$ cat src/rtl/ud_cmd_gen.sv
// Up/down counter command generator: synchronises and debounces three raw
// buttons, then issues single-cycle ld/incr/decr pulses with hold-to-repeat
// and optional saturation against the counter readback.

// Per-button synchroniser + debouncer.
module ud_cmd_deb #(
   parameter int DEB_CYC = 4
) (
   input  logic clk,
   input  logic reset_n,
   input  logic raw,
   output logic level
);
   localparam int CW = (DEB_CYC > 2) ? $clog2(DEB_CYC) : 1;

   logic          s1, s2;
   logic [CW-1:0] cnt;

   // Two-flop synchroniser.
   always_ff @(posedge clk or negedge reset_n) begin
      if (!reset_n) begin
         s1 <= 1'b0;
         s2 <= 1'b0;
      end else begin
         s1 <= raw;
         s2 <= s1;
      end
   end

   // Level flips only after DEB_CYC consecutive mismatching samples.
   always_ff @(posedge clk or negedge reset_n) begin
      if (!reset_n) begin
         cnt   <= '0;
         level <= 1'b0;
      end else if (s2 != level) begin
         if (cnt == CW'(DEB_CYC - 1)) begin
            level <= s2;
            cnt   <= '0;
         end else begin
            cnt <= cnt + 1'b1;
         end
      end else begin
         cnt <= '0;
      end
   end
endmodule

module ud_cmd_gen #(
   parameter int SIZE    = 5,
   parameter int DEB_CYC = 4,
   parameter int RPT_DLY = 16,
   parameter int RPT_PER = 4,
   parameter int SAT     = 1
) (
   input  logic            clk,
   input  logic            reset_n,
   input  logic            btn_up,
   input  logic            btn_dn,
   input  logic            btn_ld,
   input  logic [SIZE-1:0] base_in,
   input  logic [SIZE-1:0] cur_count,
   output logic            incr,
   output logic            decr,
   output logic            ld,
   output logic [SIZE-1:0] D
);
   localparam int TMAX = (RPT_DLY > RPT_PER) ? RPT_DLY : RPT_PER;
   localparam int TW   = $clog2(TMAX);

   typedef enum logic [1:0] {IDLE, DELAY, REPEAT} state_t;

   logic [2:0]    raw, deb;
   logic          deb_up, deb_dn, deb_ld;
   logic          ld_prev;
   state_t        state;
   logic          dir;        // 1 = up, 0 = down
   logic [TW-1:0] timer;
   logic [TW-1:0] lim;
   logic          sat_hi, sat_lo, abort;

   assign raw = {btn_ld, btn_dn, btn_up};

   for (genvar g = 0; g < 3; g++) begin : g_deb
      ud_cmd_deb #(.DEB_CYC(DEB_CYC)) u_deb (
         .clk     (clk),
         .reset_n (reset_n),
         .raw     (raw[g]),
         .level   (deb[g])
      );
   end

   assign deb_up = deb[0];
   assign deb_dn = deb[1];
   assign deb_ld = deb[2];

   // Saturation masks use the readback sampled in the pulse-generating cycle.
   assign sat_hi = (SAT != 0) && (cur_count == {SIZE{1'b1}});
   assign sat_lo = (SAT != 0) && (cur_count == '0);
   // Leave the repeat loop when the held button drops or the other one joins.
   assign abort  = dir ? (!deb_up || deb_dn) : (!deb_dn || deb_up);
   assign lim    = (state == DELAY) ? TW'(RPT_DLY - 1) : TW'(RPT_PER - 1);

   // Load edge detection, repeat FSM and registered pulse outputs.
   always_ff @(posedge clk or negedge reset_n) begin
      if (!reset_n) begin
         state   <= IDLE;
         dir     <= 1'b0;
         timer   <= '0;
         ld_prev <= 1'b0;
         incr    <= 1'b0;
         decr    <= 1'b0;
         ld      <= 1'b0;
         D       <= '0;
      end else begin
         incr    <= 1'b0;
         decr    <= 1'b0;
         ld      <= 1'b0;
         ld_prev <= deb_ld;
         if (deb_ld && !ld_prev) begin
            // Load wins over any up/down activity and restarts the FSM.
            ld    <= 1'b1;
            D     <= base_in;
            state <= IDLE;
            timer <= '0;
         end else begin
            case (state)
               IDLE: begin
                  if (deb_up ^ deb_dn) begin
                     dir   <= deb_up;
                     timer <= '0;
                     state <= DELAY;
                     incr  <= deb_up && !sat_hi;
                     decr  <= deb_dn && !sat_lo;
                  end
               end
               DELAY, REPEAT: begin
                  if (abort) begin
                     state <= IDLE;
                  end else if (timer == lim) begin
                     timer <= '0;
                     state <= REPEAT;
                     incr  <= dir && !sat_hi;
                     decr  <= !dir && !sat_lo;
                  end else begin
                     timer <= timer + 1'b1;
                  end
               end
               default: state <= IDLE;
            endcase
         end
      end
   end
endmodule
$ cat config.mk
export PLATFORM = asap7
export DESIGN_NAME = ud_cmd_gen
export DESIGN_NICKNAME = d
export VERILOG_FILES = /design/src/rtl/ud_cmd_gen.sv
export SDC_FILE = /design/constraint.sdc
export NUM_CORES = 1
export LEC_CHECK = 0
export BUFFER_PORTS_ARGS = -buffer_cell BUFx2_ASAP7_75t_R
export CORE_ASPECT_RATIO = 1.4
export CORE_MARGIN = 1
export CORE_UTILIZATION = 55
export CORNER = BC
export DETAILED_ROUTE_END_ITERATION = 7
export HOLD_SLACK_MARGIN = 12.0
export PLACE_DENSITY = 0.78
export SETUP_SLACK_MARGIN = 30.0
export SLEW_MARGIN = 5
export SYNTH_ARGS = -nofsm -noshare
export SYNTH_HDL_FRONTEND = slang
export SYNTH_SLANG_ARGS = --single-unit
$ cat constraint.sdc
# times in ps, capacitances in fF
create_clock -name clk -period 215 [get_ports clk]
set_input_delay 21.5 -clock clk [delete_from_list [all_inputs] [get_ports clk]]
set_output_delay 21.5 -clock clk [all_outputs]
set_load 1 [all_outputs]
==> results of run 1 <==
[metal layers]
| metal | track usage | part of all wire | vias to the layer above |
|---|---|---|---|
| M1 | - | - | 607 |
| M2 | 0.120 | 0.30 | 822 |
| M3 | 0.155 | 0.57 | 64 |
| M4 | 0.0304 | 0.070 | 24 |
| M5 | 0.0296 | 0.051 | 0 |
| M6 | 0 | 0 | 0 |
| M7 | 0 | 0 | - |
[flip-flops by register name, indices dropped and copies added (netlist names)]
| register | cells |
|---|---|
| g_deb.u_deb.cnt | 6 |
| D | 5 |
| timer | 4 |
| g_deb.u_deb.level | 3 |
| g_deb.u_deb.s1 | 3 |
| g_deb.u_deb.s2 | 3 |
| state | 2 |
| decr | 1 |
| dir | 1 |
| incr | 1 |
| ld | 1 |
| ld_prev | 1 |
[cell families after synthesis]
logic type | synth area share
other | 0.00199
AOI/OAI and AO/OA | 0.153
and+or+nand+nor | 0.191
DFF | 0.534
xor gates and xnor gates | 0.0583
buffers and inverters | 0.0623
[timing repair]
action,in CTS,in global routing
endpoints found under the setup margin,1,2
setup buffers,1,4
pin swaps,1,0
hold buffers,16,0
resized for setup,0,0
endpoints found under the hold margin,39,0
[cell usage in the layout, fill, tap and decap left out, types with 6 or more instances in the layout]
cell	instances
NOR2x1_ASAP7_75t_R	8
TIEHIx1_ASAP7_75t_R	31
INVx1_ASAP7_75t_R	22
XOR2x2_ASAP7_75t_R	8
DFFASRHQNx1_ASAP7_75t_R	31
AO21x1_ASAP7_75t_R	12
OA21x2_ASAP7_75t_R	8
AOI21x1_ASAP7_75t_R	6
BUFx3_ASAP7_75t_R	8
AND2x2_ASAP7_75t_R	11
AND3x1_ASAP7_75t_R	10
BUFx2_ASAP7_75t_R	43
[final cells by class]
cell class	count	area, um2	area share
Multi-Input combinational cell	85	8.85	0.306
Timing Repair Buffer	46	3.47	0.120
Sequential cell	31	11.8	0.406
Inverter	25	1.15	0.0398
Tie cell	31	1.36	0.0468
Clock inverter	1	0.0875	0.00302
Clock buffer	7	0.714	0.0247
Tap cell	54	1.57	0.0544
[metrics by stage]
| stage | cell area (um2) | hold WS [ps] |
|---|---|---|
| final | 29.0 | 16.1 |
| after global placement | 26.6 | 22.6 |
| after floorplan | 23.3 | 4.60 |
| after detailed placement | 26.6 | 22.6 |
| after CTS | 28.6 | 15.0 |
| after global routing | 29.0 | 14.0 |
[power by group through the flow]
stage | Sequential (mW) | Clock, mW | Combinational (mW)
floorplan | 0.358 | 0 | 0.370
global placement | 0.354 | 0 | 0.456
detailed placement | 0.356 | 0 | 0.459
CTS | 0.349 | 0.154 | 0.468
global route | 0.347 | 0.159 | 0.510
finish | 0.343 | 0.152 | 0.487
[Yosys cell counts]
master                   count
AND2x2_ASAP7_75t_R          11
AND3x1_ASAP7_75t_R          10
AND4x1_ASAP7_75t_R           2
AND5x1_ASAP7_75t_R           2
AO21x1_ASAP7_75t_R          12
AO21x2_ASAP7_75t_R           1
AO32x1_ASAP7_75t_R           3
AOI21x1_ASAP7_75t_R          6
BUFx2_ASAP7_75t_R            1
BUFx6f_ASAP7_75t_R           1
DFFASRHQNx1_ASAP7_75t_R     31
INVx1_ASAP7_75t_R           22
INVx2_ASAP7_75t_R            2
INVx3_ASAP7_75t_R            1
NAND2x1_ASAP7_75t_R          2
NOR2x1_ASAP7_75t_R           8
NOR3x1_ASAP7_75t_R           1
OA211x2_ASAP7_75t_R          2
OA21x2_ASAP7_75t_R           8
OAI21x1_ASAP7_75t_R          1
OR2x4_ASAP7_75t_R            2
OR3x1_ASAP7_75t_R            1
OR3x2_ASAP7_75t_R            1
OR3x4_ASAP7_75t_R            1
OR4x1_ASAP7_75t_R            1
OR5x1_ASAP7_75t_R            2
TIEHIx1_ASAP7_75t_R          1
XOR2x2_ASAP7_75t_R           8
[how the worst max path moves through the flow]
stage	startpoint	to	slack (ps)
after floorplan	g_deb[1].u_deb.level$_DFFE_PN0P_	timer[3]$_DFFE_PN0P_	41
after global placement	state[1]$_DFFE_PN0P_	timer[2]$_DFFE_PN0P_	33
after detailed placement	state[1]$_DFFE_PN0P_	timer[2]$_DFFE_PN0P_	30
after CTS	state[0]$_DFFE_PN0P_	timer[2]$_DFFE_PN0P_	31
after global routing	state[1]$_DFFE_PN0P_	timer[2]$_DFFE_PN0P_	34
final	state[1]$_DFFE_PN0P_	timer[2]$_DFFE_PN0P_	36
[critical path: stages, from the launching register on]
cell	delay (ps)
DFFASRHQNx1_ASAP7_75t_R	57
XOR2x2_ASAP7_75t_R	32
OA21x2_ASAP7_75t_R	19
AND5x1_ASAP7_75t_R	31
OA21x2_ASAP7_75t_R	17
AO21x1_ASAP7_75t_R	11
==> flow_metrics.tcl, run 1 <==
set metrics [dict create \
    cts.reportedPaths.clkPinSlew_ps 22 \
    fillCellCount 192 \
    critical_path.reg2reg.startpoint "state[1]$_DFFE_PN0P_" \
    internal_power_contribution_mw 0.632 \
    clock_tree_from_tritoncts "built" \
    die_x_um 7.35 \
    holdPathStages 4 \
    fin_ws_ps 36.0 \
    netlist.top_cell.by_area "DFFASRHQNx1_ASAP7_75t_R" \
    gr-total-overflow 0 \
    p_total_mw 0.982 \
    setup.worst_path.class "reg -> reg" \
    design.portCount 23 \
    core_region_area_um2 38.6 \
    initial_utilization 0.571 \
    die_h_um 9.49 \
    post_layout_cell_count 280 \
    wl_m3_um 203 \
    combPwrFrac 0.496 \
    critical_path_endpoint_category "register" \
    synth_seq_cells 31 \
    grt_setup_unrepaired "false" \
    die_area_um2 69.7 \
    timing.critical_path.required_ps 239 \
    final.min_clock_period_ps 179 \
    power_per_cell_area_nw_per_um2 33900 \
    clock_latency_ps 37 \
    synth_top_cells_by_area "DFFASRHQNx1_ASAP7_75t_R 53%, XOR2x2_ASAP7_75t_R 5.8%, AO21x1_ASAP7_75t_R 4.8%" \
    slew-limit-headroom 0.700 \
    synth.distinct_cells 28 \
    report.final.setup_viol 0 \
    detailed_route_wl_um 355 \
    route.vias.total 1517 \
    drt-m2-wl_um 108 \
    flow.area_growth_from_synthesis_pct 31.5 \
    timing.setup.tns_ps 0 \
    rr_endpoint "timer[2]$_DFFE_PN0P_" \
    route.detailed.wl_per_inst_um 1.27 \
    power.switching_mw 0.351 \
    placement.io_buffers 22 \
    antennaDiodeCount 0 \
    hpwl_um 270 \
    yosys_warnings 1 \
    number_of_buffers_on_the_longest_clock_path 2 \
    final_util 0.751 \
    m4_wirelength_um 25 \
    post_synthesis_instance_area_um2 22.0 \
    timing_worst_slew_pin_value_ps 96.1 \
    timing_hold_violations_final 0 \
    cts_buffers 5 \
    cts-htree-levels 2 \
    leakage_nw 14.0 \
    max_ir_drop_vdd_uv 12900 \
    critPathArrivalTime_ps 203 \
    fraction_of_the_cycle_the_final_worst_path_needs 0.833 \
    place_inst 251 \
    share_seq_of_total_power 0.349 \
    drt_drc_violations_left 0 \
    drive_above_1_share 0.403 \
    initialDrtViolationCount 17 \
    fin_worst_skew_ps 2.63 \
    via_per_inst 5.42 \
    worstHoldStart "base_in[0]" \
    fp-row-count 27 \
    design.final.nets 240 \
    gr-usage-all-layers 0.0693 \
    cts-root-buf "BUFx2_ASAP7_75t_R" \
    hold_class "in -> reg" \
    largest_net_degree_at_the_start_of_global_routing 32 \
    max-cap-violations 0 \
    worstHoldEndpoint "D[0]$_DFFE_PN0P_" \
    detail_route.first_pass.iterations 3 \
    setup.worst_path.start_class "register" \
    p_sw_frac 0.357 \
    fmax_mhz 5590 \
    cp_max_fo 4 \
    netlist.area_leader.share 0.534 \
    gpl_congestion 0.502 \
    avgSynthCellArea_um2 0.153 \
    reg2reg_slack_ps 36 \
    drt.antenna.violating_nets 0 \
    post-place-ws_ps 29.8 \
    clock_sinks 31 \
    grt_pass1_wl_um 595 \
    run_status "finished clean" \
    ys_seq_area_frac 0.534 \
    number_of_global_route_vias_before_repair 1452 \
    p_clk_frac 0.155 \
    syn-instance-count 144 \
    worst-r2r-cell-count 5 \
    drv_slew 0 \
]
Power figures use the tool's default switching activity.
==> run 2, diff against run 1 <==
Settings changed: CORE_UTILIZATION 55 to 51, PLACE_DENSITY 0.78 to 0.76.
Clock period 215 ps to 160 ps, I/O delays scaled along.
==> flow_metrics.tcl, run 2 (synthesized netlist as in run 1, its figures left out) <==
set metrics [dict create \
    placement.io_buffers 22 \
    power_per_cell_area_nw_per_um2 46300 \
    gr-usage-all-layers 0.0743 \
    dpl-instance-area_um2 28.3 \
    clock_sinks 31 \
    fin_ws_ps -12.6 \
    gr-total-overflow 0 \
    largest_net_degree_at_the_start_of_global_routing 32 \
    cts-root-buf "BUFx2_ASAP7_75t_R" \
    detailed_route_wl_um 434 \
    detail_route.first_pass.iterations 3 \
    leakage_nw 16.6 \
    gpl_congestion 0.510 \
    reg2reg_slack_ps -13 \
    via_per_inst 5.47 \
    drt.antenna.violating_nets 0 \
    fillCellCount 211 \
    largest_register_ff_count 6 \
    violations "setup timing" \
    drive_above_1_share 0.482 \
    drv_slew 0 \
    fraction_of_the_cycle_the_final_worst_path_needs 1.08 \
    worst-r2r-cell-count 7 \
    timing.critical_path.required_ps 184 \
    final_cell_mix "50 x BUFx2_ASAP7_75t_R, 31 x DFFASRHQNx1_ASAP7_75t_R, 31 x TIEHIx1_ASAP7_75t_R, 22 x BUFx3_ASAP7_75t_R, 18 x INVx1_ASAP7_75t_R" \
    grt_pass1_wl_um 722 \
    final_design_area_no_fill_um2 31.4 \
    route.detailed.wl_per_inst_um 1.42 \
    report.final.setup_viol 8 \
    fmax_mhz 5800 \
    die_x_um 7.55 \
    setup.worst_path.class "reg -> reg" \
    run_status "finished, violations left" \
    post_layout_cell_count 305 \
    clock_latency_ps 37 \
    die_h_um 9.77 \
    slew-limit-headroom 0.681 \
    cts-htree-levels 2 \
    number_of_buffers_on_the_longest_clock_path 2 \
    place_inst 270 \
    fp-row-count 28 \
    cts.reportedPaths.clkPinSlew_ps 23 \
    core_region_area_um2 41.6 \
    antennaDiodeCount 0 \
    hpwl_um 314 \
    critical_path_endpoint_category "register" \
    critPathArrivalTime_ps 197 \
    timing_hold_violations_final 0 \
    drt_drc_violations_left 0 \
    max_ir_drop_vdd_uv 16000 \
    hold_class "in -> async" \
    grt_setup_unrepaired "true" \
    die_area_um2 73.8 \
    registers.top_by_ff_count "g_deb.u_deb.cnt" \
    number_of_global_route_vias_before_repair 1769 \
    design.portCount 23 \
    critical_path.reg2reg.startpoint "state[1]$_DFFE_PN0P_" \
    largestRegisters "g_deb.u_deb.cnt (6), D (5), timer (4)" \
    fin_worst_skew_ps 3.32 \
    clock_tree_from_tritoncts "built" \
    layout.cells.most_common "BUFx2_ASAP7_75t_R" \
    route.vias.total 1667 \
    final.min_clock_period_ps 173 \
    cp_max_fo 3 \
    initialDrtViolationCount 28 \
    timing_worst_slew_pin_value_ps 102 \
    worst_hold_slack_ps 12.4 \
    rr_endpoint "timer[2]$_DFFE_PN0P_" \
    cts_buffers 5 \
    max-cap-violations 0 \
    setup.worst_path.start_class "register" \
    initial_utilization 0.529 \
    design.final.nets 263 \
    flow.area_growth_from_synthesis_pct 42.4 \
    final_util 0.753 \
]
-- run 2: final cells by class --
cell class	instances	area, um2	area share
timing repair buffer	69	5.47	0.174
tap	56	1.63	0.0521
sequential	31	11.8	0.375
clock inverter	1	0.0729	0.00232
inverter	25	1.21	0.0386
tie	31	1.36	0.0432
clock buffer	7	0.773	0.0246
multi-input combinational	85	9.10	0.290
-- run 2: critical path: stages, from the launching register on --
cell,delay [ps]
DFFASRHQNx1_ASAP7_75t_R,47
BUFx3_ASAP7_75t_R,20
INVx3_ASAP7_75t_R,6
OR4x1_ASAP7_75t_R,13
BUFx3_ASAP7_75t_R,15
AND5x1_ASAP7_75t_R,30
OA21x2_ASAP7_75t_R,16
AO21x1_ASAP7_75t_R,11
-- run 2: per-layer routing --
layer / GRT usage / routed length, um / part of all wire
M7: 0 / 0 / 0
M6: 0 / 0 / 0
M5: 0.0347 / 23 / 0.053
M4: 0.0232 / 31 / 0.071
M3: 0.177 / 256 / 0.59
M2: 0.121 / 124 / 0.29
-- run 2: timing repair --
item	in CTS	in global routing
pin swaps	6	7
endpoints found under the setup margin	10	11
gates resized for setup	2	4
hold buffers	23	0
setup buffers	2	2
endpoints found under the hold margin	39	0
-- run 2: worst max-delay path by stage --
stage	from	slack, ps	to	cells past startpoint
3_3_place_gp	state[1]$_DFFE_PN0P_	-7	incr$_DFF_PN0_	6
6_report	state[1]$_DFFE_PN0P_	-13	timer[2]$_DFFE_PN0P_	7
4_1_cts	state[1]$_DFFE_PN0P_	-11	incr$_DFF_PN0_	6
2_1_floorplan	state[0]$_DFFE_PN0P_	-12	timer[2]$_DFFE_PN0P_	5
5_1_grt	state[1]$_DFFE_PN0P_	-16	timer[2]$_DFFE_PN0P_	7
3_5_place_dp	state[0]$_DFFE_PN0P_	-9	incr$_DFF_PN0_	6
-- run 2: through the flow --
step	worst slack, ps	TNS [ps]	power, mW
after global routing	-15.9	-86.1	1.50
after floorplan	-12.2	-29.5	1.00
final	-12.6	-59.4	1.45
after detailed placement	-9.32	-27.4	1.19
after CTS	-10.8	-44.5	1.43
after global placement	-6.71	-15.4	1.18
-- run 2: report_power, final --
part / total, mW / internal [mW] / switching (mW)
Combinational: 0.773 / 0.435 / 0.338
Sequential: 0.461 / 0.390 / 0.0711
Clock: 0.217 / 0.115 / 0.102
